File: config.mk
export PLATFORM = ihp-sg13g2
export DESIGN_NAME = bn_vec_packer
export DESIGN_NICKNAME = d
export VERILOG_FILES = /design/src/rtl/bn_pkg.sv /design/src/rtl/bn_pack_bank.sv /design/src/rtl/bn_vec_packer.sv
export SDC_FILE = /design/constraint.sdc
export NUM_CORES = 1
export LEC_CHECK = 0
export BUFFER_PORTS_ARGS = -buffer_cell sg13g2_buf_2
export CORE_MARGIN = 20
export CORE_UTILIZATION = 40
export DETAILED_ROUTE_END_ITERATION = 12
export PLACE_DENSITY_LB_ADDON = 0.1
export RECOVER_POWER = 100
export SLEW_MARGIN = 20
export SYNTH_ARGS = -nofsm -noshare
export SYNTH_HDL_FRONTEND = slang
export SYNTH_SLANG_ARGS = --single-unit
File: constraint.sdc
create_clock -name clk -period 1.3 [get_ports clk]
set_input_delay 0.39 -clock clk [delete_from_list [all_inputs] [get_ports clk]]
set_output_delay 0.39 -clock clk [all_outputs]
set_load 0.02 [all_outputs]
File: src/rtl/bn_pkg.sv
// bn_pkg: shared constants and helpers for the batch-norm datapath.
//   FP16_W        element width of an IEEE half-precision sample
//   FP16_ZERO     +0.0, used to pad flushed vectors
//   FP16_EXP_MAX  all-ones exponent (NaN or Inf)
//   FP16_QUARTER  1/SIZE scale constant for the default SIZE=4 group
//   cnt_width()   element-index width, never narrower than one bit
//   fp16_exp()    exponent field of a sample
//   fp16_is_nan_inf()  sample is NaN or Inf
package bn_pkg;

    localparam int unsigned FP16_W       = 16;
    localparam logic [15:0] FP16_ZERO    = 16'h0000;
    localparam logic [4:0]  FP16_EXP_MAX = 5'h1F;
    localparam logic [15:0] FP16_QUARTER = 16'h3400;

    function automatic int unsigned cnt_width(input int unsigned vec);
        return (vec > 1) ? $clog2(vec) : 1;
    endfunction

    function automatic logic [4:0] fp16_exp(input logic [15:0] x);
        return x[14:10];
    endfunction

    function automatic logic fp16_is_nan_inf(input logic [15:0] x);
        return fp16_exp(x) == FP16_EXP_MAX;
    endfunction

endpackage

File: src/rtl/bn_pack_bank.sv
// bn_pack_bank: one Vec-entry FP16 register bank of the ping-pong packer.
//   clk_i, rst_ni  clock, synchronous active-low reset
//   wr_en_i        write wr_data_i into element wr_idx_i
//   pad_en_i       zero every element at index >= pad_from_i
//   data_o         bank contents, element i at bits [i*FP16_W +: FP16_W]
//   nan_o          (BN_PACK_NAN_FLAG_EN only) some sample of this fill was NaN/Inf
module bn_pack_bank
    import bn_pkg::*;
#(
    parameter int unsigned Vec  = 4,
    parameter int unsigned CntW = 2
) (
    input  logic                      clk_i,
    input  logic                      rst_ni,
    input  logic                      wr_en_i,
    input  logic [CntW-1:0]           wr_idx_i,
    input  logic [FP16_W-1:0]         wr_data_i,
    input  logic                      pad_en_i,
    input  logic [CntW:0]             pad_from_i,
`ifdef BN_PACK_NAN_FLAG_EN
    output logic                      nan_o,
`endif
    output logic [0:FP16_W*Vec-1]     data_o
);

    logic [FP16_W-1:0] mem_q [Vec];

    // The caller never points pad_from_i at or below the element being written.
    always_ff @(posedge clk_i) begin
        if (!rst_ni) begin
            for (int e = 0; e < Vec; e++) mem_q[e] <= FP16_ZERO;
        end else begin
            for (int e = 0; e < Vec; e++) begin
                if (wr_en_i && (wr_idx_i == CntW'(e))) begin
                    mem_q[e] <= wr_data_i;
                end else if (pad_en_i && (pad_from_i <= (CntW + 1)'(e))) begin
                    mem_q[e] <= FP16_ZERO;
                end
            end
        end
    end

    always_comb begin
        data_o = '0;
        for (int e = 0; e < Vec; e++) data_o[e*FP16_W +: FP16_W] = mem_q[e];
    end

`ifdef BN_PACK_NAN_FLAG_EN
    logic nan_q;

    // Writing element 0 starts a new fill, so the old flag is dropped there.
    always_ff @(posedge clk_i) begin
        if (!rst_ni) begin
            nan_q <= 1'b0;
        end else if (wr_en_i) begin
            nan_q <= ((wr_idx_i == '0) ? 1'b0 : nan_q) | fp16_is_nan_inf(wr_data_i);
        end
    end

    assign nan_o = nan_q;
`endif

endmodule

File: src/rtl/bn_vec_packer.sv
// bn_vec_packer: serial-to-parallel FP16 packer feeding the batch-norm stage.
// Two banks ping-pong: one fills while the other is presented to the consumer.
//   clk, reset          clock, synchronous active-low reset
//   in_data/in_valid    one FP16 sample per handshake
//   in_ready            a sample or flush can be taken (registered state only)
//   flush               close the partial vector, zero-padding the tail
//   out_vec/out_valid   completed vector, element 0 in the leftmost bits
//   out_ready           consumer takes the vector
//   out_nan             present only with BN_PACK_NAN_FLAG_EN defined
module bn_vec_packer
    import bn_pkg::*;
#(
    parameter  int unsigned SIZE       = 4,
    parameter  int unsigned CHANNEL    = 1,
    localparam int unsigned DATA_WIDTH = FP16_W,
    localparam int unsigned VEC        = SIZE / CHANNEL
) (
    input  logic                        clk,
    input  logic                        reset,
    input  logic [DATA_WIDTH-1:0]       in_data,
    input  logic                        in_valid,
    output logic                        in_ready,
    input  logic                        flush,
    output logic [0:DATA_WIDTH*VEC-1]   out_vec,
    output logic                        out_valid,
    input  logic                        out_ready
`ifdef BN_PACK_NAN_FLAG_EN
    ,
    output logic                        out_nan
`endif
);

    localparam int unsigned CW = cnt_width(VEC);

    logic [CW-1:0] count_q, count_d;
    logic          wr_sel_q, wr_sel_d;
    logic          rd_sel_q, rd_sel_d;
    logic [1:0]    full_q, full_d;

    logic          s_acc, f_acc, close, drain;
    logic [CW:0]   pad_from;
    logic [1:0]    bank_wr, bank_pad;
    logic [0:DATA_WIDTH*VEC-1] bank_data [2];
`ifdef BN_PACK_NAN_FLAG_EN
    logic [1:0]    bank_nan;
`endif

    always_comb begin
        in_ready = reset & ~full_q[wr_sel_q];
        s_acc    = in_valid & in_ready;
        // A flush on an empty bank with no sample alongside would make an empty vector.
        f_acc    = flush & in_ready & (s_acc | (count_q != '0));
        close    = f_acc | (s_acc & (count_q == CW'(VEC - 1)));
        drain    = full_q[rd_sel_q] & out_ready;
        // A same-cycle sample lands at count, so padding begins one past it.
        pad_from = s_acc ? ((CW + 1)'(count_q) + (CW + 1)'(1)) : (CW + 1)'(count_q);
        bank_wr  = {s_acc & wr_sel_q, s_acc & ~wr_sel_q};
        bank_pad = {f_acc & wr_sel_q, f_acc & ~wr_sel_q};
    end

    // Fill-complete and drain never address the same bank: close needs
    // !full[wr_sel] while drain needs full[rd_sel].
    always_comb begin
        full_d   = full_q;
        wr_sel_d = wr_sel_q;
        rd_sel_d = rd_sel_q;
        count_d  = count_q;
        if (close) begin
            full_d[wr_sel_q] = 1'b1;
            wr_sel_d         = ~wr_sel_q;
            count_d          = '0;
        end else if (s_acc) begin
            count_d = count_q + CW'(1);
        end
        if (drain) begin
            full_d[rd_sel_q] = 1'b0;
            rd_sel_d         = ~rd_sel_q;
        end
    end

    always_ff @(posedge clk) begin
        if (!reset) begin
            full_q   <= '0;
            wr_sel_q <= 1'b0;
            rd_sel_q <= 1'b0;
            count_q  <= '0;
        end else begin
            full_q   <= full_d;
            wr_sel_q <= wr_sel_d;
            rd_sel_q <= rd_sel_d;
            count_q  <= count_d;
        end
    end

    for (genvar b = 0; b < 2; b++) begin : g_bank
        bn_pack_bank #(
            .Vec  (VEC),
            .CntW (CW)
        ) u_bank (
            .clk_i      (clk),
            .rst_ni     (reset),
            .wr_en_i    (bank_wr[b]),
            .wr_idx_i   (count_q),
            .wr_data_i  (in_data),
            .pad_en_i   (bank_pad[b]),
            .pad_from_i (pad_from),
`ifdef BN_PACK_NAN_FLAG_EN
            .nan_o      (bank_nan[b]),
`endif
            .data_o     (bank_data[b])
        );
    end

    // Banks reset to zero, so out_vec reads zero out of reset.
    always_comb begin
        out_valid = full_q[rd_sel_q];
        out_vec   = bank_data[rd_sel_q];
    end

`ifdef BN_PACK_NAN_FLAG_EN
    assign out_nan = bank_nan[rd_sel_q];
`endif

endmodule

* Word-level counts from Yosys, hierarchy flattened
Memory sizes are Yosys's and may differ from the RTL's.
Cells that the tools add are included.
** Storage, ports and cells
- Register bits after elaboration :: 6
- RAM bits :: 128
- Input bits :: 21
- Output and inout bits :: 66
- Word-level logic and storage cells :: 164
- Memories kept :: 2
** Memories
- g_bank[0].u_bank.mem_q :: words 4, bits a word 16, rd ports 4, clocked after Yosys merged registers in 0, wr ports 4, line bn_pack_bank.sv:26 : logic [FP16_W-1:0] mem_q [Vec];
- g_bank[1].u_bank.mem_q :: words 4, bits a word 16, rd ports 4, clocked after Yosys merged registers in 0, wr ports 4, line bn_pack_bank.sv:26
** Operators by class
- Add/subtract/negate cells :: 2
- $lt $le $gt $ge :: 9
- Equal/unequal tests :: 3
- Mux-type cells :: 87
- Bitwise gates (word level) :: 36
- Reduce and logical (&&, ||, !) cells :: 21
** Operators by type and width (count)
- two-way mux 16 bit :: 16
- two-way mux 64 bit :: 3
- two-way mux 1 bit :: 63
- logical AND 1 bit :: 18
- OR 1 bit :: 18
- AND 1 bit :: 10
- <= comparator 3 x 1 -> 1 bit, second input constant :: 2
- <= comparator 3 x 2 -> 1 bit, second input constant :: 2
- == test 2 bit, second input constant :: 2
- < comparator 1 x 2 -> 1 bit, second input constant :: 2
- two-way mux 2 bit :: 2
- inverter 1 bit :: 4
- adder 2 x 1 -> 3 bit, second input constant :: 1
- two-way mux 3 bit :: 1
- adder 2 x 1 -> 2 bit, second input constant :: 1
- AND 2 bit :: 1
- demux 1 bit (select 1 bit) :: 2
- == test 2 x 1 -> 1 bit, second input constant :: 1
- greater-or-equal comparator 1 bit, second input constant :: 2
- greater-or-equal comparator 2 bit, second input constant :: 1
- zero test 2 bit :: 1
- inverter 1 -> 2 bit :: 1
- inverter 2 bit :: 1
- OR 2 bit :: 1
- 2 further kinds :: 2

* Logic depth before layout (Yosys ltp)
Gate-level depths: netlist of the first run.
- Depth after elaboration :: 14
- Gate-level depth with buffers :: 7
- Depth with buffers taken out :: 4

* By module
Synthesis of the first run repeated with hierarchy kept, for this count alone.
** Unflattened totals
- Cells, all modules :: 781
- Area total of the unflattened synthesis :: 13484.5 µm²
** Modules (own cells, without submodules)
- bn_pack_bank (g_bank[1].u_bank) :: times used 1, cells each 355, area each 6150.8 µm²
- bn_pack_bank (g_bank[0].u_bank) :: times used 1, cells each 300, area each 5352.5 µm²
- bn_vec_packer :: times used 1, cells each 126, area each 1981.2 µm²

* Worst setup path after synthesis of the first run
OpenSTA, ideal clock, no wires.
- Path kind :: input-to-reg
- From :: input in_valid
- To :: memory g_bank[1].u_bank.mem_q[3][10]
- Library setup time :: 0.117 ns
- Arrival :: 1.118 ns
- Setup slack :: 0.065 ns
- Cell stages on the path :: 7
- Path buffers :: 3
- Cells stage by stage :: buf_8 -> a21o_1 -> a221oi_1 -> nand2b_1 -> buf_2 -> buf_8 -> a21o_1
** RTL lines
- from (decl) :: line bn_vec_packer.sv:21 : input logic in_valid,
- to (decl) :: line bn_pack_bank.sv:26

* Worst setup path after layout of the first run
- From :: register rd_sel_q
- To :: output out_vec[42] (netlist name)
** On the way
- Cells in the longest elaborated chain, start to end :: 4
** RTL lines
- from (decl) :: line bn_vec_packer.sv:37 : logic rd_sel_q, rd_sel_d;
- from (signal assigned) :: line bn_vec_packer.sv:90 : rd_sel_q <= rd_sel_d;
- inverter 1 -> 2 bit (implied by the code) :: line bn_vec_packer.sv:117 : out_vec = bank_data[rd_sel_q];
- two-way mux 64 bit (implied by the code) (3 in a row) :: line bn_vec_packer.sv:117
- to (decl) :: line bn_vec_packer.sv:24 : output logic [0:DATA_WIDTH*VEC-1] out_vec,
Every way passes these cells. The select of a mux whose other input is x is not followed.

==> run metrics, run 1 <==
mean post-synth cell area=17.36 sq um; failing checks=max-fanout violations, negative setup slack; Worst VDD drop=between 0.01 and 0.015 V; hold_buf cts=0; crit path max fanout=8; Initial Utilization=0.4104; Setup WS pre-CTS=-0.08681 ns; Worst Max-Slew Pin Slew=~0.27 ns; Final Hold Viols=0; share of cells above drive strength 1=0.2055; PortBufs=86; register bit total from synthesis=between 100 and 150; cell taking the most area after synthesis=dfrbpq_1; Num Clock Sinks=between 100 and 150; Max-cap violations=0; top layer in use=Metal4; cell count after synthesis=approximately 700; Metal2 Routed Length=~14 mm; DIE HEIGHT=approximately 210 microns; DRC errors left=0; worst setup margin=-0.1860 ns; CTS H-Tree Depth=5; clock skew=0.006881 ns; Pins Over Slew Limit=0; initial antenna violation count=0; endpoint class of the critical path=primary output; Clock Root Buffer=buf_8; Cell Pwr Density=roughly 720 nW/um^2; Worst-path clk slew=0.02 ns; placed cells=between 900 and 1,000; non-filler cells, final=a little over 1,000; GRT overflow=0; status=complete, but fails checks; ANT nets after route=0; Synth cell types=31; drt pass-1 iters=4; pins over their fanout limit=1; CP Launch Type=flip-flop; Die ar.=about 46,000 sq um; Die Wd=~210 microns; largest net degree at the start of global routing=17; Max Fclk=roughly 0.67 GHz; Synth top area share=0.5427; CTS Buffer Depth=3; worst skew pair latency=0.37 ns; synth top area cells=dfrbpq_1, nand2_1, o21ai_1; placer congestion estimate=roughly 0.5; Metal4 Wirelength=roughly 350 microns; DRT iter0 DRCs=261; yosys warns=1; WS Path Type=flip-flop to primary output; post-layout util=0.5488; I/O Pins=between 80 and 90; unrepaired setup endpoints after global routing=yes; Site Rows=45; vias per inst=about 5.2; number of global-route vias before repair=approximately 5,600; Routed WL=roughly 25 mm; Seq/Total Area, Yosys=0.5427; worst endpoint data arrival time=roughly 1.1 ns; DR WL/cell=24.27 microns; min Tclk post-route=1.486 ns; CTS tree=done; Post-synth top cells=nand2_1, dfrbpq_1, o21ai_1; Synth Cell Area=~12,000 sq um; Vias=5,291; first-pass GRT wire length=a little under 40 mm; most common cell in the netlist=nand2_1; Hold Path Class=input pin to flip-flop; ys flop type=dfrbpq_1; Nets=roughly 1,000; Final Setup Violations=70; LEAKAGE=between 900 and 1000 nW; Critical Path RT=a little over 0.9 ns; Slew HR=0.8937; Core ar.=between 20,000 and 30,000 sq um; diode count=0; Final Cycle Share=1.143; Tot GR Track Use=0.07438; dpl hpwl=about 19 mm; Layout area overhead=33.72%; Well Taps=0; Hold Slack=0.2023 ns; Metal3 WL=about 11 mm; number of CTS-inserted buffers=49
[critical path: stages (launching register included)]
cell      delay (ns)
dfrbpq_2        0.20
buf_8           0.10
buf_16          0.08
buf_16          0.07
o21ai_1         0.12
buf_2           0.14
[sequential cells by signal, indices dropped and copies added, names as in the netlist]
register,cells
rd_sel_q,1
count_q,2
wr_sel_q,1
g_bank.u_bank.mem_q,128
full_q,2
[cell type report]
type / count / area [sq um]
Fill cell: 1670 / 13300
Sequential cell: 134 / 6568
Multi-Input combinational cell: 445 / 4373
Timing Repair Buffer: 195 / 2431
Clock buffer: 49 / 1504
Tie cell: 134 / 972.5
Inverter: 54 / 293.9
Clock inverter: 6 / 32.66
[routing by layer]
| metal | vias to the layer above | global-route usage |
|---|---|---|
| Metal3 | 62 | 0.1173 |
| Metal5 | - | 0 |
| Metal2 | 2355 | 0.1881 |
| Metal4 | 0 | 0 |
| Metal1 | 2874 | - |
[repair_timing]
action	CTS	global route
pin swaps	17	7
endpoints found under the hold margin	0	0
gates resized for setup	39	22
setup buffers	8	3
setup endpoints to repair	66	66
[layout by cell type (no fill, tap or decap), drive strengths merged]
cell type and n:
a22oi 1, dfrbpq 134, inv 60, nor3 7
or2 3, a221oi 3, or4 1, mux2 33
nand2b 4, o21ai 117, tiehi 134, nand2 149
nand3 2, and3 2, and2 49, a21o 54
a21oi 3, nor4 5, or3 1, buf 244
nor2 11
[report_power, final]
group	internal [mW]	switching [mW]
Clock	3.66	1.54
Combinational	0.322	0.396
Sequential	5.70	0.0294
[through the flow]
stage	area [sq um]	setup TNS, ns	power, mW
after floorplan	13060	0	6.198
after global placement	14260	-2.279	6.422
after detailed placement	14260	-3.333	6.430
after CTS	16140	-11.11	11.70
after global routing	16180	-17.59	12.00
final	16180	-9.373	11.65
[worst paths after layout]
kind / end / startpoint / cells past startpoint / slack [ns]
worst max register to register: g_bank[0].u_bank.mem_q[0][10] / wr_sel_q / 7 / -0.01
worst min register to register: g_bank[1].u_bank.mem_q[0][3] / g_bank[1].u_bank.mem_q[0][3] / 2 / 0.30
worst max-delay path: out_vec[42] / rd_sel_q / 5 / -0.19
worst min-delay path: full_q[0] / out_ready / 2 / 0.20
[kinds of logic after synthesis]
kind of cell | share of synthesized area
buf+inv | 0.09510
mux | 0.04950
flops | 0.5427
simple gates | 0.1605
compound gates | 0.1516
other cells | 0.0006000
No activity file was read; power rests on OpenSTA's default activity.
==> run 2: changes to the inputs <==
==> constraint.sdc (replaced) <==
create_clock -name clk -period 1.3 [get_ports clk]
set_input_delay 0.065 -clock clk [delete_from_list [all_inputs] [get_ports clk]]
set_output_delay 0.065 -clock clk [all_outputs]
set_load 0.05 [all_outputs]
==> run metrics, run 2 (synthesized netlist as in run 1, its figures left out) <==
status=complete, but fails checks; failing checks=max-fanout violations; diode count=0; Worst Max-Slew Pin Slew=approximately 0.22 ns; area post-placement=13,620 sq um; Die Wd=roughly 210 microns; worst skew pair latency=approximately 0.37 ns; Metal4 Wirelength=roughly 230 microns; endpoint class of the critical path=primary output; first-pass GRT wire length=approximately 37 mm; largest net degree at the start of global routing=17; PortBufs=between 80 and 90; most frequent cells in the layout=nand2_1, tiehi, dfrbpq_1, o21ai_1, buf_2; DRC errors left=0; Final Setup Violations=0; RR Endpoint=full_q[1]; crit path max fanout=8; crit path from=rd_sel_q; Site Rows=45; Core ar.=29,470 sq um; unrepaired setup endpoints after global routing=yes; Worst VDD drop=approximately 0.014 V; Routed WL=around 24 mm; placed cells=around 900; Max-cap violations=0; CTS Buffer Depth=3; worst-path cell chain=buf_8 > buf_1 > mux2_1 > buf_4; max FFs per register=~130; Final Cycle Share=0.9485; min Tclk post-route=1.233 ns; non-filler cells, final=1,001; drt pass-1 iters=4; initial antenna violation count=0; Cell Pwr Density=~740 nW/um^2; post-layout util=0.5335; CP Launch Type=flip-flop; crit path to=out_vec[60]; Die ar.=between 40,000 and 50,000 sq um; Hold Path Class=input pin to flip-flop; dpl hpwl=roughly 18 mm; post-route cell area=around 16,000 sq um; Tot Pwr=11.61 mW; vias per inst=approximately 5.2; share of cells above drive strength 1=0.1768; max incr delay on CP=roughly 0.25 ns; DRT iter0 DRCs=about 210; I/O Pins=between 80 and 90; WS Path Type=flip-flop to primary output; LEAKAGE=about 960 nW; Layout area overhead=30.00%; worst r2r src=count_q[0]; Nets=~1,000; worst endpoint data arrival time=1.17 ns; Final Hold Viols=0; Max Fclk=0.8110 GHz; number of CTS-inserted buffers=49; flop2flop setup slack=~0.09 ns; clock skew=roughly 0.0054 ns; CTS tree=done; Vias=about 5,200; Well Taps=0; CTS H-Tree Depth=5; Worst-path clk slew=0.02 ns; Clock Root Buffer=buf_8; Critical Path RT=1.24 ns; pins over their fanout limit=1; GRT overflow=0; DR WL/cell=~24 microns; Pins Over Slew Limit=0; most common cell after layout, fill and taps aside=nand2_1; Metal3 WL=between 10 and 15 mm; largest register by flop count=g_bank.u_bank.mem_q; Initial Utilization=0.4104; Tot GR Track Use=0.07212; placer congestion estimate=about 0.5; Slew HR=0.9139; Fin Setup TNS=0 ns; ANT nets after route=0; Metal2 Routed Length=13.46 mm; biggest regs=g_bank.u_bank.mem_q (128), count_q (2), full_q (2); number of global-route vias before repair=approximately 5,600; DIE HEIGHT=213.9 microns; FILL cells=about 1,700; Slowest-stage cell, CP=dfrbpq_2; R2R depth=6; Num Clock Sinks=~130
-- run 2: cell count changes in the layout (fill, tap and decap cells not counted), sizes merged --
cell / change
dlygate4sd3: +19
buf: -35
-- run 2: timing repair --
action | 4_1_cts | 5_1_grt
resized for setup | 14 | 39
hold buffers | 19 | 0
gates cloned | 0 | 0
setup endpoints to repair | 56 | 91
hold endpoints to repair | 107 | 0
setup buffers | 0 | 3
pin swaps | 0 | 1
-- run 2: cell type report --
| type | instances | area (sq um) | area share |
|---|---|---|---|
| multi-input cells | 445 | 4376 | 0.2783 |
| clock buffers | 49 | 1504 | 0.09565 |
| repair buffers | 179 | 1978 | 0.1258 |
| tie cells | 134 | 972.5 | 0.06184 |
| inverters | 54 | 293.9 | 0.01869 |
| flip-flops and latches | 134 | 6568 | 0.4177 |
| clock inverters | 6 | 32.66 | 0.002077 |
-- run 2: report_power, final --
| part | total, mW | internal [mW] | switching [mW] |
|---|---|---|---|
| logic | 0.700 | 0.263 | 0.436 |
| registers | 5.74 | 5.70 | 0.0385 |
| clock network | 5.17 | 3.66 | 1.51 |
| total | 11.6 | 9.62 | 1.98 |
-- run 2: how the worst min path moves through the flow --
stage              start                           end  slack, ns  cells after the start
2_1_floorplan  out_ready                     full_q[0]       0.15                      1
3_3_place_gp   out_ready                     full_q[0]       0.25                      2
3_5_place_dp   out_ready                     full_q[0]       0.24                      2
4_1_cts         in_valid  g_bank[1].u_bank.mem_q[2][7]       0.02                      5
5_1_grt         in_valid                    count_q[0]       0.02                      4
6_report        in_valid                    count_q[0]       0.02                      4
-- run 2: per-layer routing --
metal	global-route usage	vias up	part of all wire
Metal3	0.1137	44	0.44
Metal4	0	0	0.0095
Metal1	-	2846	-
Metal2	0.1824	2322	0.55
Metal5	0	-	0
-- run 2: worst max-delay path: cells and delay by family, from the launching register on --
family | cells | cell delay [ns]
muxes | 1 | 0.19
buffers and inverters | 3 | 0.36
DFF | 1 | 0.25
-- run 2: metrics by stage --
stage / hold WS (ns) / setup WS (ns)
floorplan: 0.1517 / 0.2139
global placement: 0.2467 / 0.09407
detailed placement: 0.2445 / 0.02198
CTS: 0.01518 / 0.001835
global route: 0.02336 / -0.001310
finish: 0.02313 / 0.06699
==> run 3: changes to the inputs <==
CTS_BUF_LIST = sg13g2_buf_4 sg13g2_buf_8   (was unset)
==> run metrics, run 3 (synthesized netlist as in run 1, its figures left out) <==
CP Launch Type=flip-flop; PortBufs=86; Critical Path RT=about 1.2 ns; initial antenna violation count=0; LEAKAGE=~980 nW; Slew HR=0.9047; largest register by flop count=g_bank.u_bank.mem_q; CTS H-Tree Depth=5; share of cells above drive strength 1=0.1561; Hold Path Class=input pin to flip-flop; Num Clock Sinks=between 100 and 150; Max-cap violations=0; placer congestion estimate=0.4964; Worst VDD drop=around 0.0095 V; Well Taps=0; biggest regs=g_bank.u_bank.mem_q (128), count_q (2), full_q (2); ANT nets after route=0; clock skew=approximately 0.0060 ns; worst endpoint data arrival time=~1.2 ns; max incr delay on CP=roughly 0.25 ns; Tot GR Track Use=0.07139; Final Setup Violations=0; Final Cycle Share=0.9486; diode count=0; DRC errors left=0; Slowest-stage cell, CP=dfrbpq_2; dpl hpwl=18.24 mm; number of CTS-inserted buffers=between 40 and 50; status=complete, but fails checks; CTS tree=done; number of global-route vias before repair=about 5,500; Max Fclk=0.8109 GHz; endpoint class of the critical path=primary output; drt pass-1 iters=4; most frequent cells in the layout=nand2_1, tiehi, dfrbpq_1, o21ai_1, buf_2; Final Hold Viols=0; failing checks=max-fanout violations; unrepaired setup endpoints after global routing=yes; Hold Slack=about 0.012 ns; Core ar.=about 29,000 sq um; Worst Max-Slew Pin Slew=approximately 0.24 ns; Pins Over Slew Limit=0; Clock Root Buffer=buf_8; first-pass GRT wire length=37.08 mm; multi-input logic area=around 4400 sq um; Nets=about 1,000; Worst-path clk slew=approximately 0.020 ns; max FFs per register=128; Die ar.=45,750 sq um; pins over their fanout limit=1; Routed WL=~24 mm; largest net degree at the start of global routing=17; crit path max fanout=8; Reg area=6566 sq um; DIE HEIGHT=between 200 and 250 microns; worst setup margin=roughly 0.067 ns; Tot Pwr=~11 mW; Setup WS pre-CTS=~0.022 ns; FILL cells=1,730; Site Rows=45; WS Path Type=flip-flop to primary output; worst-path cell chain=buf_8 > buf_2 > mux2_1 > buf_2; Cell Pwr Density=between 700 and 800 nW/um^2; CTS Buffer Depth=3; Vias=5,165; cell repeated most along the worst path=buf_2; vias per inst=around 5.2; DR WL/cell=24.24 microns; Die Wd=213.9 microns; I/O Pins=87; most common cell after layout, fill and taps aside=nand2_1; Initial Utilization=0.4104; GRT overflow=0; DRT iter0 DRCs=roughly 230; worst skew pair latency=between 0.3 and 0.4 ns; Layout area overhead=24.13%; min Tclk post-route=approximately 1.2 ns
run 3: cell types whose count changed in the layout (fill, tap and decap cells not counted), moves of 6 or more:
cell           previous run  this run
buf_1                    48        64
buf_8                    43        54
buf_16                   16         0
buf_4                    29         7
buf_2                    73        82
dlygate4sd3_1            19        13
run 3: area by class of cell:
type	count	share of cell area
clock buffer	49	0.07697
tie	134	0.06477
clock inverter	6	0.002175
sequential	134	0.4373
timing repair buffer	171	0.1092
inverter	54	0.01957
multi-input combinational	445	0.2900
run 3: final timing paths:
path         cells after the start                             to                         start  slack (ns)
max                              4                     out_vec[1]                      rd_sel_q        0.07
min                              3   g_bank[0].u_bank.mem_q[2][0]                    in_data[0]        0.01
max reg2reg                      6  g_bank[0].u_bank.mem_q[2][12]                    count_q[0]        0.07
min reg2reg                      2   g_bank[1].u_bank.mem_q[2][3]  g_bank[1].u_bank.mem_q[2][3]        0.30
run 3: critical path, delay by kind of cell (launching register included):
| kind | cells | cell delay (ns) |
|---|---|---|
| mux | 1 | 0.20 |
| buf+inv | 3 | 0.41 |
| flops | 1 | 0.25 |
run 3: per-layer routing:
layer / GRT usage / routed length, microns / vias up
Metal1: - / - / 2830
Metal2: 0.1786 / 13140 / 2272
Metal3: 0.1140 / 10570 / 63
Metal4: 0 / 365 / 0
Metal5: 0 / 0 / -
run 3: report_power, final:
part	switching [mW]	internal (mW)	total, mW
combinational	0.430	0.222	0.652
clock	1.36	2.76	4.12
sequential	0.0382	5.70	5.74
run 3: metrics by stage:
step,instance area (sq um),util,setup TNS (ns),cells
2_1_floorplan,13060,-,0,830
3_3_place_gp,13620,0.4619,0,924
3_5_place_dp,13620,0.4619,0,924
4_1_cts,15010,0.5094,0,991
5_1_grt,15020,0.5094,-0.2449,993
6_report,15020,0.5094,0,993
run 3: repair_timing:
item	in CTS	in global routing
setup buffers	0	1
hold buffers	12	1
gates cloned	0	0
pin swaps	0	1
endpoints found under the hold margin	23	1
setup endpoints to repair	42	76
gates resized for setup	4	11
